`src/rtl/ecc_scrub_ctrl_if.sv`:
```
// ecc_scrub_ctrl_if: host access port and codeword memory port of the ECC scrub controller
interface ecc_scrub_ctrl_if #(parameter int ADDR_W = 4);
    logic              host_req;
    logic              host_we;
    logic [ADDR_W-1:0] host_addr;
    logic [3:0]        host_wdata;
    logic              host_ack;
    logic [3:0]        host_rdata;
    logic              host_err;
    logic              mem_en;
    logic              mem_we;
    logic [ADDR_W-1:0] mem_addr;
    logic [6:0]        mem_wdata;
    logic [6:0]        mem_rdata;
    modport slave (
        input  host_req, host_we, host_addr, host_wdata, mem_rdata,
        output host_ack, host_rdata, host_err, mem_en, mem_we, mem_addr, mem_wdata
    );
    modport master (
        output host_req, host_we, host_addr, host_wdata, mem_rdata,
        input  host_ack, host_rdata, host_err, mem_en, mem_we, mem_addr, mem_wdata
    );
endinterface

```
`src/rtl/ecc_scrub_ctrl.sv`:
```
// ecc_scrub_ctrl: Hamming(7,4) host port plus background scrubber sharing one single-port memory.
// Define ECC_HOST_WRITEBACK_EN to write corrected codewords back on erroneous host reads.
module ecc_scrub_ctrl #(
    parameter int ADDR_W         = 4,
    parameter int SCRUB_INTERVAL = 256,
    parameter int CNT_W          = 8
) (
    input  logic             clk,
    input  logic             rst_n,
    input  logic             scrub_en,
    input  logic             err_clr,
    ecc_scrub_ctrl_if.slave  bus,
    output logic [CNT_W-1:0] err_count,
    output logic             busy
);
    localparam int TW = (SCRUB_INTERVAL > 2) ? $clog2(SCRUB_INTERVAL) : 1;

    typedef enum logic [2:0] {
        IDLE, H_WR, H_RD, H_RDCHK, S_RD, S_CHK, S_WB
`ifdef ECC_HOST_WRITEBACK_EN
        , H_WB
`endif
    } state_t;

    state_t            r_state;
    logic [ADDR_W-1:0] r_ptr;
    logic [TW-1:0]     r_tmr;
    logic              r_pend;
    logic              r_last_scrub;

    logic [2:0] w_syn;
    logic [6:0] w_fix;
    logic       w_err;
    logic       w_host;
    logic       w_gnt_s;
    logic       w_wrap;
    logic       w_inc;
    logic [6:0] w_enc;

    assign w_syn   = {bus.mem_rdata[3] ^ bus.mem_rdata[4] ^ bus.mem_rdata[5] ^ bus.mem_rdata[6],
                      bus.mem_rdata[1] ^ bus.mem_rdata[2] ^ bus.mem_rdata[5] ^ bus.mem_rdata[6],
                      bus.mem_rdata[0] ^ bus.mem_rdata[2] ^ bus.mem_rdata[4] ^ bus.mem_rdata[6]};
    assign w_err   = |w_syn;
    assign w_fix   = w_err ? bus.mem_rdata ^ (7'd1 << (w_syn - 3'd1)) : bus.mem_rdata;
    assign w_enc   = {bus.host_wdata[3], bus.host_wdata[2], bus.host_wdata[1],
                      bus.host_wdata[3] ^ bus.host_wdata[2] ^ bus.host_wdata[1],
                      bus.host_wdata[0],
                      bus.host_wdata[3] ^ bus.host_wdata[2] ^ bus.host_wdata[0],
                      bus.host_wdata[3] ^ bus.host_wdata[1] ^ bus.host_wdata[0]};
    // a request seen during its own ack cycle is the access just completed, not a new one
    assign w_host  = bus.host_req & ~bus.host_ack;
    assign w_gnt_s = r_pend & (~w_host | ~r_last_scrub);
    assign w_wrap  = scrub_en & (r_tmr == TW'(SCRUB_INTERVAL - 1));
    assign w_inc   = (r_state == H_RDCHK && w_err) || r_state == S_WB;

    always_ff @(posedge clk or negedge rst_n) begin
        if (!rst_n) begin
            r_tmr     <= '0;
            r_pend    <= 1'b0;
            err_count <= '0;
        end else begin
            r_tmr     <= scrub_en ? (w_wrap ? '0 : r_tmr + 1'b1) : '0;
            r_pend    <= w_wrap | (r_pend & ~(r_state == IDLE && w_gnt_s));
            err_count <= err_clr ? '0 : (w_inc && !(&err_count)) ? err_count + 1'b1 : err_count;
        end
    end

    always_ff @(posedge clk or negedge rst_n) begin
        if (!rst_n) begin
            r_state        <= IDLE;
            r_ptr          <= '0;
            r_last_scrub   <= 1'b1;
            busy           <= 1'b0;
            bus.host_ack   <= 1'b0;
            bus.host_rdata <= '0;
            bus.host_err   <= 1'b0;
            bus.mem_en     <= 1'b0;
            bus.mem_we     <= 1'b0;
            bus.mem_addr   <= '0;
            bus.mem_wdata  <= '0;
        end else begin
            bus.host_ack <= 1'b0;
            bus.mem_en   <= 1'b0;
            bus.mem_we   <= 1'b0;
            case (r_state)
                IDLE: begin
                    if (w_gnt_s) begin
                        r_state      <= S_RD;
                        r_last_scrub <= 1'b1;
                        busy         <= 1'b1;
                        bus.mem_en   <= 1'b1;
                        bus.mem_addr <= r_ptr;
                    end else if (w_host) begin
                        r_state       <= bus.host_we ? H_WR : H_RD;
                        r_last_scrub  <= 1'b0;
                        busy          <= 1'b1;
                        bus.mem_en    <= 1'b1;
                        bus.mem_we    <= bus.host_we;
                        bus.mem_addr  <= bus.host_addr;
                        bus.mem_wdata <= w_enc;
                        bus.host_ack  <= bus.host_we;
                    end
                end
                H_RD: r_state <= H_RDCHK;
                H_RDCHK: begin
                    bus.host_ack   <= 1'b1;
                    bus.host_rdata <= {w_fix[6:4], w_fix[2]};
                    bus.host_err   <= w_err;
`ifdef ECC_HOST_WRITEBACK_EN
                    r_state       <= w_err ? H_WB : IDLE;
                    busy          <= w_err;
                    bus.mem_en    <= w_err;
                    bus.mem_we    <= w_err;
                    bus.mem_wdata <= w_fix;
`else
                    r_state <= IDLE;
                    busy    <= 1'b0;
`endif
                end
                S_RD: r_state <= S_CHK;
                S_CHK: begin
                    r_state       <= w_err ? S_WB : IDLE;
                    busy          <= w_err;
                    bus.mem_en    <= w_err;
                    bus.mem_we    <= w_err;
                    bus.mem_wdata <= w_fix;
                    r_ptr         <= w_err ? r_ptr : r_ptr + 1'b1;
                end
                S_WB: begin
                    r_state <= IDLE;
                    busy    <= 1'b0;
                    r_ptr   <= r_ptr + 1'b1;
                end
                default: begin
                    r_state <= IDLE;
                    busy    <= 1'b0;
                end
            endcase
        end
    end
endmodule

```
`src/flat_wrapper.sv`:
```
// flat-port wrapper written by rule: the top's interface ports become plain ports
module ecc_scrub_ctrl_flat 
#(
    parameter int ADDR_W         = 4,
    parameter int SCRUB_INTERVAL = 256,
    parameter int CNT_W          = 8
)
  (clk, rst_n, scrub_en, err_clr, err_count, busy, bus_host_req, bus_host_we, bus_host_addr, bus_host_wdata, bus_mem_rdata, bus_host_ack, bus_host_rdata, bus_host_err, bus_mem_en, bus_mem_we, bus_mem_addr, bus_mem_wdata);
  ecc_scrub_ctrl_if #(.ADDR_W(ADDR_W)) bus_i ();
  input  logic clk;
  input  logic rst_n;
  input  logic scrub_en;
  input  logic err_clr;
  output logic [CNT_W-1:0] err_count;
  output logic busy;
  input wire logic [$bits(bus_i.host_req)-1:0] bus_host_req;
  input wire logic [$bits(bus_i.host_we)-1:0] bus_host_we;
  input wire logic [$bits(bus_i.host_addr)-1:0] bus_host_addr;
  input wire logic [$bits(bus_i.host_wdata)-1:0] bus_host_wdata;
  input wire logic [$bits(bus_i.mem_rdata)-1:0] bus_mem_rdata;
  output wire logic [$bits(bus_i.host_ack)-1:0] bus_host_ack;
  output wire logic [$bits(bus_i.host_rdata)-1:0] bus_host_rdata;
  output wire logic [$bits(bus_i.host_err)-1:0] bus_host_err;
  output wire logic [$bits(bus_i.mem_en)-1:0] bus_mem_en;
  output wire logic [$bits(bus_i.mem_we)-1:0] bus_mem_we;
  output wire logic [$bits(bus_i.mem_addr)-1:0] bus_mem_addr;
  output wire logic [$bits(bus_i.mem_wdata)-1:0] bus_mem_wdata;
  assign bus_i.host_req = bus_host_req;
  assign bus_i.host_we = bus_host_we;
  assign bus_i.host_addr = bus_host_addr;
  assign bus_i.host_wdata = bus_host_wdata;
  assign bus_i.mem_rdata = bus_mem_rdata;
  assign bus_host_ack = bus_i.host_ack;
  assign bus_host_rdata = bus_i.host_rdata;
  assign bus_host_err = bus_i.host_err;
  assign bus_mem_en = bus_i.mem_en;
  assign bus_mem_we = bus_i.mem_we;
  assign bus_mem_addr = bus_i.mem_addr;
  assign bus_mem_wdata = bus_i.mem_wdata;
  ecc_scrub_ctrl #(.ADDR_W(ADDR_W), .SCRUB_INTERVAL(SCRUB_INTERVAL), .CNT_W(CNT_W)) u_core (.clk(clk), .rst_n(rst_n), .scrub_en(scrub_en), .err_clr(err_clr), .bus(bus_i), .err_count(err_count), .busy(busy));
endmodule
```
`config.mk`:
```
export PLATFORM = ihp-sg13g2
export DESIGN_NAME = ecc_scrub_ctrl_flat
export DESIGN_NICKNAME = d
export VERILOG_FILES = /design/src/rtl/ecc_scrub_ctrl_if.sv /design/src/rtl/ecc_scrub_ctrl.sv /design/src/flat_wrapper.sv
export SDC_FILE = /design/constraint.sdc
export NUM_CORES = 1
export LEC_CHECK = 0
export ABC_CLOCK_PERIOD_IN_PS = 4600
export BUFFER_PORTS_ARGS = -buffer_cell sg13g2_buf_2
export CAP_MARGIN = 40
export CORE_ASPECT_RATIO = 1.5
export CORE_MARGIN = 35
export CORE_UTILIZATION = 60
export DETAILED_ROUTE_END_ITERATION = 6
export HOLD_SLACK_MARGIN = 0.05
export PLACE_DENSITY = 0.83
export SYNTH_ARGS = -nofsm -noshare
export SYNTH_HDL_FRONTEND = slang
export SYNTH_SLANG_ARGS = --single-unit
```
`constraint.sdc`:
```
create_clock -name clk -period 4.6 [get_ports clk]
set_input_delay 0.92 -clock clk [delete_from_list [all_inputs] [get_ports clk]]
set_output_delay 0.92 -clock clk [all_outputs]
set_load 0.05 [all_outputs]
```
==> flow_metrics.tcl, run 1 <==
set metrics [dict create \
    drv_fanout 0 \
    cts_setup_buffers 0 \
    syn_area_per_cell_um2 14.95 \
    setup_ws_ns 2.480 \
    clk_pin_slew_ns 0.05 \
    hp-class "reg2reg" \
    drive_gt1_share_pct 13.78 \
    drc_errors 0 \
    power_w 0.001367 \
    htreeDepth 3 \
    clock.fmax_mhz 471.6 \
    power.density_nw_per_um2 232.9 \
    cts_buffer_depth 2 \
    die_width_um 146.1 \
    cts_sinks 45 \
    synthMuxAreaShare_pct 4.868 \
    cts_hold_buffers 0 \
    crit_type "in2reg" \
    worst_pin_slew_ns 0.3213 \
    nWellTaps 0 \
    skew_ns 0.006879 \
    finalWirelength_um 10630 \
    place_hpwl_um 8710 \
    placementRows 29 \
    critPathRequiredTime_ns 4.68 \
    status "finished, final reports clean" \
    crit_fanout 8 \
    rsz0062_at_grt "false" \
    crit_arrival_ns 2.20 \
    die_y_um 184.2 \
    synth_nets 370 \
    cts_buffers 9 \
    ant_nets 0 \
    cts_resized 0 \
    insertion_delay_ns 0.23 \
    cts_tree "done" \
    gp_congestion 0.5080 \
    ys.warnings.count 1 \
    drt-pass1-iter-count 4 \
    p_leak_nw 181.4 \
    period_minus_slack_ns 2.120 \
    grt_max_degree 9 \
    num-fill-cells 415 \
    core_area_um2 8314 \
    maxSlewViolCount 0 \
    finalSetupViolations 0 \
    slew_headroom_pct 87.19 \
    synth-seq-area-share_pct 42.25 \
    antenna_found_initial 0 \
    start_kind "input pin" \
    antenna_cells 0 \
    ys_ff_latch 45 \
    pre_cts_slack_ns 2.311 \
    syn_inst 349 \
    hold_violations 0 \
    synth-xor-area-share_pct 9.736 \
    vias 2662 \
    end_kind "flop" \
    grt_pass1_wl_um 16420 \
    detail_route.wl_per_cell_um 25.25 \
    synth_comb_area_leader "simple AND/OR/NAND/NOR gates" \
    port_buffers 48 \
    drv_cap 0 \
    final_common_cell "buf_2" \
    num_io_pins 49 \
    syn_area_um2 5218 \
    final_nets 441 \
    drtIter0Drc 154 \
    ys_types 28 \
    viasPerCell 6.323 \
    dieArea_um2 26920 \
    track_usage_pct 5.284 \
    ir_worst_vdd_mv 1.568 \
    fin_setup_tns_ns 0 \
    mostFrequentLayoutCells "buf_2 (48), dfrbpq_1 (45), nand2_1 (38)" \
    synth_simple_gate_area_share_pct 22.91 \
    finalCritPeriodShare_pct 46.09 \
    globalRouteOverflowTotal 0 \
    grt_pass1_vias 2524 \
    start_util_pct 62.77 \
    cts_root_buffer "buf_4" \
    areaGrowthSynthToFinish_pct 12.48 \
    synth-compound-area-share_pct 15.96 \
]
## synthesized netlist by cell type, drive strengths merged
master	n	area share (%)
a21o	5	1.2
or2	2	0.35
nor2	33	4.6
xor2	8	2.2
nor2b	9	1.6
and3	1	0.24
and2	11	1.9
inv	15	1.6
nand4	5	1.0
nand3b	1	0.24
a22oi	6	1.2
nand2	38	5.3
nand2b	5	0.87
buf	17	2.7
nand3	20	3.5
a21oi	26	4.6
o21ai	35	6.1
dfrbpq	45	42
and4	4	1.1
nor4	2	0.42
a221oi	10	2.8
xnor2	27	7.5
or3	1	0.24
mux2	14	4.9
nor3	9	1.6
## critical path: stages
cell and delay (ns):
buf_2 0.06, buf_1 0.16, xnor2_1 0.14, xnor2_1 0.24, a21oi_2 0.11, o21ai_1 0.24
nand3_1 0.15, a221oi_1 0.19
## final cells by class
| class | instances | area (µm²) | area share [%] |
|---|---|---|---|
| Sequential cell | 45 | 2205 | 37.56 |
| Clock buffer | 9 | 130.6 | 2.226 |
| Inverter | 15 | 81.65 | 1.391 |
| Timing Repair Buffer | 77 | 645.9 | 11.00 |
| Multi-Input combinational cell | 272 | 2791 | 47.54 |
| Clock inverter | 3 | 16.33 | 0.2782 |
## through the flow
stage / cell area (µm²) / hold slack, ns / utilization [%] / instances
after global placement: 5723 / 0.2706 / 68.83 / 409
after CTS: 5870 / 0.2881 / 70.60 / 421
final: 5870 / 0.2886 / 70.60 / 421
after global routing: 5870 / 0.3014 / 70.60 / 421
after floorplan: 5218 / 0.2601 / - / 349
after detailed placement: 5723 / 0.2761 / 68.83 / 409
## final timing paths
path / depth (start not counted) / slack (ns) / from / to
min in group asynchronous: 1 / 0.92 / rst_n / u_core.bus.mem_wdata[4]
hold reg to reg: 1 / 0.29 / u_core.r_ptr[3] / u_core.r_ptr[3]
max in group asynchronous: 5 / 2.72 / rst_n / u_core.bus.mem_addr[3]
setup reg to reg: 6 / 3.24 / u_core.r_state[0] / u_core.bus.mem_wdata[6]
setup / recovery: 8 / 2.48 / bus_mem_rdata[4] / u_core.err_count[5]
hold / removal: 1 / 0.29 / u_core.r_ptr[3] / u_core.r_ptr[3]
## logic make-up after synthesis
kind of cell	Yosys count
multiplexers	14
flip-flops	45
AND/OR/NAND/NOR	141
AO/OA/AOI/OAI	82
buffers and inverters	32
XOR/XNOR	35
## state kept, by name, summed over array words and instances (netlist names)
signal / count
u_core.busy: 1
u_core.bus.host_ack: 1
u_core.bus.mem_we: 1
u_core.err_count: 8
u_core.r_tmr: 8
u_core.bus.mem_en: 1
u_core.r_last_scrub: 1
u_core.bus.host_rdata: 4
u_core.bus.mem_wdata: 7
u_core.bus.mem_addr: 4
u_core.r_state: 3
u_core.bus.host_err: 1
u_core.r_pend: 1
u_core.r_ptr: 4
## report_power, final
part | internal [W] | switching (W)
combinational | 0.000158 | 0.000311
sequential | 0.000689 | 0.0000544
clock | 0.0000738 | 0.0000817
total | 0.000920 | 0.000447
## routing by layer
metal	vias to the layer above	GRT usage (%)	wire length, µm
Metal1	1385	-	-
Metal2	1177	14.99	6170
Metal3	98	7.043	4024
Metal4	2	0	425
Metal5	-	0	10
No activity file was read; power rests on OpenSTA's default activity.
==> inputs of run 2 (changes only) <==
--- a/config.mk
+++ b/config.mk
@@ -5,15 +5,16 @@
 export SDC_FILE = /design/constraint.sdc
 export NUM_CORES = 1
 export LEC_CHECK = 0
-export ABC_CLOCK_PERIOD_IN_PS = 4600
+export ABC_AREA = 1
+export ABC_CLOCK_PERIOD_IN_PS = 2220
 export BUFFER_PORTS_ARGS = -buffer_cell sg13g2_buf_2
 export CAP_MARGIN = 40
 export CORE_ASPECT_RATIO = 1.5
 export CORE_MARGIN = 35
-export CORE_UTILIZATION = 60
+export CORE_UTILIZATION = 55
 export DETAILED_ROUTE_END_ITERATION = 6
 export HOLD_SLACK_MARGIN = 0.05
-export PLACE_DENSITY = 0.83
+export PLACE_DENSITY = 0.79
 export SYNTH_ARGS = -nofsm -noshare
 export SYNTH_HDL_FRONTEND = slang
 export SYNTH_SLANG_ARGS = --single-unit
==> constraint.sdc (replaced) <==
create_clock -name clk -period 2.22 [get_ports clk]
set_input_delay 0.444 -clock clk [delete_from_list [all_inputs] [get_ports clk]]
set_output_delay 0.444 -clock clk [all_outputs]
set_load 0.05 [all_outputs]
==> run 2 against run 1 <==
  * Sequential share of layout area up 7.9 points
  * Sequential cell count is the same
  * Setup slack lost 1.7 ns
  * Total power increased by 100%
  * Die area decreased by 6.9%
  * Cell area decreased by 17%
  * Highest routed layer is now Metal4
==> flow_metrics.tcl, run 2 <==
set metrics [dict create \
    drtIter0Drc 66 \
    drv_fanout 0 \
    core_area_um2 7250 \
    ys_types 24 \
    synth_area_leaders "dfrbpq_1 (52%), nand2_1 (8.3%), xnor2_1 (6.5%)" \
    num-fill-cells 371 \
    pre_cts_slack_ns 0.5529 \
    antenna_cells 0 \
    synthFlopType "dfrbpq_1" \
    grt_pass1_wl_um 12320 \
    placementRows 27 \
    start_kind "input pin" \
    cts_hold_buffers 0 \
    slew_headroom_pct 88.22 \
    cts_tree "done" \
    cts_setup_buffers 0 \
    drive_gt1_share_pct 21.87 \
    port_buffers 48 \
    routed-wl-metal3_um 3351 \
    ys_ff_latch 45 \
    cts_buffers 9 \
    maxSlewViolCount 0 \
    fin_setup_tns_ns 0 \
    drt-pass1-iter-count 6 \
    crit_type "in2reg" \
    crit_arrival_ns 1.56 \
    critPathRequiredTime_ns 2.33 \
    place_hpwl_um 6657 \
    synth_top_area_share_pct 52.35 \
    synth_nets 296 \
    status "finished, final reports clean" \
    placed_area_um2 4705 \
    wl_metal2_um 4486 \
    insertion_delay_ns 0.23 \
    setup_ws_ns 0.7763 \
    nWellTaps 0 \
    period_minus_slack_ns 1.444 \
    detail_route.wl_per_cell_um 23.27 \
    final_nets 363 \
    post-route-cell-area_um2 4852 \
    num_io_pins 49 \
    syn_inst 275 \
    gp_congestion 0.5042 \
    ant_nets 0 \
    crit_fanout 7 \
    rsz0062_at_grt "false" \
    hold_violations 0 \
    areaGrowthSynthToFinish_pct 15.21 \
    cts_root_buffer "buf_4" \
    viasPerCell 5.720 \
    yosysMostFrequentCell "nand2_1" \
    dieArea_um2 25060 \
    p_leak_nw 173.1 \
    end_kind "flop" \
    ir_worst_vdd_mv 4.557 \
    finalWirelength_um 7983 \
    whs_ns 0.2828 \
    hp-class "reg2reg" \
    syn_area_um2 4211 \
    wl_metal4_um 144 \
    grt_max_degree 9 \
    synth_top_area_cell "dfrbpq_1" \
    mostFrequentLayoutCells "nand2_1 (48), buf_2 (48), dfrbpq_1 (45)" \
    largest_registers "u_core.err_count (8), u_core.r_tmr (8), u_core.bus.mem_wdata (7)" \
    synth_common_cells "nand2_1 (48), dfrbpq_1 (45), inv_1 (33)" \
    ys.warnings.count 1 \
    globalRouteOverflowTotal 0 \
    post-route-util_pct 66.92 \
    skew_ns 0.004736 \
    htreeDepth 3 \
    track_usage_pct 4.438 \
    cts_sinks 45 \
    start_util_pct 58.08 \
    power.density_nw_per_um2 576.2 \
    clk_pin_slew_ns 0.05 \
    clock.fmax_mhz 692.7 \
    die_width_um 141.4 \
    cts_buffer_depth 2 \
    antenna_found_initial 0 \
    die_y_um 177.2 \
    syn_area_per_cell_um2 15.31 \
    finalCritPeriodShare_pct 65.03 \
    drv_cap 0 \
    finalSetupViolations 0 \
    drc_errors 0 \
    vias 1962 \
    cts_resized 0 \
    synth-seq-area-share_pct 52.35 \
    worst_pin_slew_ns 0.2954 \
    grt_pass1_vias 1959 \
]
## run 2: cell types whose count changed after synthesis, sizes merged, moves of 8 or more
| cell | before | now |
|---|---|---|
| a221oi | 10 | 0 |
| and2 | 11 | 0 |
| buf | 17 | 3 |
| inv | 15 | 36 |
| mux2 | 14 | 0 |
| nand2 | 38 | 54 |
| nand3 | 20 | 10 |
| nor3 | 9 | 17 |
| o21ai | 35 | 19 |
| xnor2 | 27 | 19 |
## run 2: final timing paths
kind                                   startpoint                 endpoint  slack (ns)  cells after the start
worst max-delay path                 bus_host_req  u_core.bus.mem_wdata[1]        0.78                     11
worst min-delay path              u_core.r_tmr[0]          u_core.r_tmr[0]        0.28                      1
worst max register to register  u_core.r_state[2]  u_core.bus.mem_wdata[1]        0.83                     10
worst min register to register    u_core.r_tmr[0]          u_core.r_tmr[0]        0.28                      1
max in group asynchronous                   rst_n      u_core.bus.host_ack        1.25                      3
min in group asynchronous                   rst_n          u_core.r_tmr[3]        0.45                      1
## run 2: cell type report
| type | count | area, µm² | share of cell area, % |
|---|---|---|---|
| clock buffers | 9 | 130.6 | 2.693 |
| multi-input cells | 191 | 1784 | 36.76 |
| inverters | 36 | 201.4 | 4.151 |
| clock inverters | 3 | 16.33 | 0.3366 |
| flip-flops and latches | 45 | 2205 | 45.44 |
| repair buffers | 59 | 515.3 | 10.62 |
## run 2: logic make-up (layout without fill, tap and decap cells)
logic type,Yosys count,in the layout,synth area share [%]
AOI/OAI and AO/OA,48,48,10.90
xor gates and xnor gates,21,21,7.239
buffers and inverters,39,107,5.300
DFF,45,45,52.35
and+or+nand+nor,122,122,24.22
## run 2: metrics by stage
stage | total power (W) | cells
2_1_floorplan | 0.002203 | 275
3_3_place_gp | 0.002477 | 331
3_5_place_dp | 0.002500 | 331
4_1_cts | 0.002823 | 343
5_1_grt | 0.002940 | 343
6_report | 0.002796 | 343
## run 2: power breakdown
part / internal, W / total [W] / switching [W]
logic: 0.000288 / 0.000936 / 0.000648
registers: 0.00145 / 0.00154 / 0.0000896
clock network: 0.000153 / 0.000324 / 0.000171
## run 2: routing by layer
layer   global-route usage, %  share of wire, %  vias up
Metal1                      -                 -     1060
Metal2                  11.48                56      873
Metal3                  6.758                42       29
Metal4                      0               1.8        0
Metal5                      0                 0        -
## run 2: critical path, stage by stage
cell and delay, ns:
buf_2 0.05, nor2b_1 0.14, inv_1 0.08, a21oi_2 0.14
inv_2 0.11, nor2_2 0.17, nor2_2 0.09, buf_1 0.13
a21oi_1 0.09, nand2_1 0.07, nand2_1 0.03
==> inputs of run 3 (changes only) <==
--- a/config.mk
+++ b/config.mk
@@ -5,16 +5,16 @@
 export SDC_FILE = /design/constraint.sdc
 export NUM_CORES = 1
 export LEC_CHECK = 0
-export ABC_AREA = 1
-export ABC_CLOCK_PERIOD_IN_PS = 2220
+export ABC_AREA = 0
+export ABC_CLOCK_PERIOD_IN_PS = 1400
 export BUFFER_PORTS_ARGS = -buffer_cell sg13g2_buf_2
 export CAP_MARGIN = 40
 export CORE_ASPECT_RATIO = 1.5
 export CORE_MARGIN = 35
-export CORE_UTILIZATION = 55
+export CORE_UTILIZATION = 58
 export DETAILED_ROUTE_END_ITERATION = 6
 export HOLD_SLACK_MARGIN = 0.05
-export PLACE_DENSITY = 0.79
+export PLACE_DENSITY = 0.8
 export SYNTH_ARGS = -nofsm -noshare
 export SYNTH_HDL_FRONTEND = slang
 export SYNTH_SLANG_ARGS = --single-unit
==> constraint.sdc (replaced) <==
create_clock -name clk -period 1.4 [get_ports clk]
set_input_delay 0.28 -clock clk [delete_from_list [all_inputs] [get_ports clk]]
set_output_delay 0.28 -clock clk [all_outputs]
set_load 0.05 [all_outputs]
==> run 3 against run 2 <==
  * Core utilization up 4.7 points
  * Global-route usage up 1.1 points
  * Clock skew about the same
  * Final cell count up 29%
  * Highest routed layer unchanged
==> flow_metrics.tcl, run 3 (synthesis results as in run 1) <==
set metrics [dict create \
    power.density_nw_per_um2 747.5 \
    p_leak_nw 180.8 \
    clock.fmax_mhz 802.3 \
    hold_violations 0 \
    final_nets 463 \
    pre_cts_slack_ns -0.04648 \
    num_io_pins 49 \
    worstReg2RegStart "u_core.r_state[0]" \
    status "finished, final reports clean" \
    p_clk_share_pct 11.4 \
    drt-pass1-iter-count 4 \
    placementRows 29 \
    switchingPower_w 0.001477 \
    r2r_slack_ns 0.16 \
    rsz0062_at_grt "false" \
    critical_path.max_stage_delay_ns 0.23 \
    r2r-end "u_core.err_count[3]" \
    placed_area_um2 5919 \
    combPwrFrac_pct 35.0 \
    drv_fanout 0 \
    ant_nets 0 \
    startpoint "bus_mem_rdata[5]" \
    grt_max_degree 9 \
    areaGrowthSynthToFinish_pct 16.24 \
    post-route-cell-area_um2 6066 \
    cts_tree "done" \
    core_area_um2 8471 \
    maxSlewViolCount 0 \
    cts_setup_buffers 0 \
    crit_buf_inv 1 \
    hp-class "in2reg" \
    mostFrequentLayoutCells "buf_2 (55), dfrbpq_1 (45), buf_1 (42)" \
    drive_gt1_share_pct 15.12 \
    dieArea_um2 27450 \
    place_hpwl_um 8899 \
    globalRouteOverflowTotal 0 \
    crit_fanout 5 \
    start_kind "input pin" \
    slew_headroom_pct 85.87 \
    cts_buffers 9 \
    skew_ns 0.005116 \
    finalSetupViolations 0 \
    clk_pin_slew_ns 0.04 \
    drtIter0Drc 212 \
    insertion_delay_ns 0.23 \
    worst_pin_slew_ns 0.3542 \
    cts_buffer_depth 2 \
    swShare_pct 32.58 \
    place_inst 431 \
    htreeDepth 3 \
    cts_root_buffer "buf_4" \
    drc_errors 0 \
    period_minus_slack_ns 1.246 \
    die_y_um 186.2 \
    crit_type "in2reg" \
    vias 2794 \
    final_common_cell "buf_2" \
    largest_registers "u_core.err_count (8), u_core.r_tmr (8), u_core.bus.mem_wdata (7)" \
    grt_pass1_wl_um 17240 \
    crit_chain "buf_2 > xor2_1 > xnor2_1 > a21oi_2 > o21ai_1 > nand3_1 > a221oi_1" \
    antenna_found_initial 0 \
    grt_pass1_vias 2671 \
    power_w 0.004534 \
    die_width_um 147.4 \
    nWellTaps 0 \
    fin_cells 443 \
    ir_worst_vdd_mv 2.927 \
    port_buffers 48 \
    finalWirelength_um 10840 \
    start_util_pct 61.60 \
    crit_arrival_ns 1.32 \
    seqPwrFrac_pct 53.7 \
    cts_hold_buffers 0 \
    cts_resized 0 \
    antenna_cells 0 \
    finalCritPeriodShare_pct 89.03 \
    worst_path_dominant_cell_family "compound AO/OA/AOI/OAI gates" \
    cp-endpoint "u_core.err_count[5]" \
    r2r_cells 6 \
    drv_cap 0 \
    whs_ns 0.2010 \
    setup_ws_ns 0.1536 \
    end_kind "flop" \
    critPathRequiredTime_ns 1.48 \
    viasPerCell 6.307 \
    gp_congestion 0.4922 \
    cp_num_cells 7 \
    detail_route.wl_per_cell_um 24.47 \
    track_usage_pct 5.488 \
    cts_sinks 45 \
    intPower_w 0.003057 \
    cp_slowest_cell "o21ai_1" \
]
run 3: cell count changes in the layout (fill, tap and decap cells not counted), moves of 11 or more:
cell	previous run	this run
and2_1	0	11
buf_1	11	42
inv_1	36	18
mux2_1	0	14
o21ai_1	19	35
run 3: cell type report:
type                            count  area (µm²)
Multi-Input combinational cell    272        2791
Fill cell                         419        2406
Sequential cell                    45        2205
Timing Repair Buffer               99       841.9
Clock buffer                        9       130.6
Inverter                           15       81.65
Clock inverter                      3       16.33
run 3: how the worst min path moves through the flow:
stage	startpoint	end	slack (ns)	depth (start not counted)
final	err_clr	u_core.err_count[0]	0.20	2
after global routing	err_clr	u_core.err_count[2]	0.18	2
after CTS	err_clr	u_core.err_count[2]	0.19	2
after detailed placement	u_core.r_ptr[3]	u_core.r_ptr[3]	0.26	1
after global placement	u_core.r_ptr[3]	u_core.r_ptr[3]	0.26	1
after floorplan	u_core.r_ptr[3]	u_core.r_ptr[3]	0.25	1
run 3: power by group through the flow:
stage	Clock (W)	Combinational, W	Sequential [W]
global placement	0	0.00159	0.00245
finish	0.000516	0.00158	0.00243
detailed placement	0	0.00160	0.00246
floorplan	0	0.000655	0.00288
global route	0.000583	0.00173	0.00246
CTS	0.000531	0.00161	0.00243
run 3: per-layer routing:
layer	up-vias	track usage [%]	part of all wire (%)	wire length (µm)
Metal1	1435	-	-	-
Metal2	1262	15.37	57	6153
Metal3	97	7.405	39	4188
Metal4	0	0.1149	4.6	497
Metal5	-	0	0	0
run 3: stage by stage:
stage	util (%)	setup TNS [ns]
5_1_grt	71.60	0
4_1_cts	71.60	0
3_3_place_gp	69.87	-0.03841
3_5_place_dp	69.87	-0.1273
2_1_floorplan	-	-0.4350
6_report	71.60	0
run 3: worst register-to-register path, delay by kind of cell, from the launching register on:
family | cells | stage delay, ns
and+or+nand+nor | 3 | 0.45
xor gates and xnor gates | 1 | 0.13
DFF | 1 | 0.26
buffers and inverters | 1 | 0.10
AOI/OAI and AO/OA | 1 | 0.19
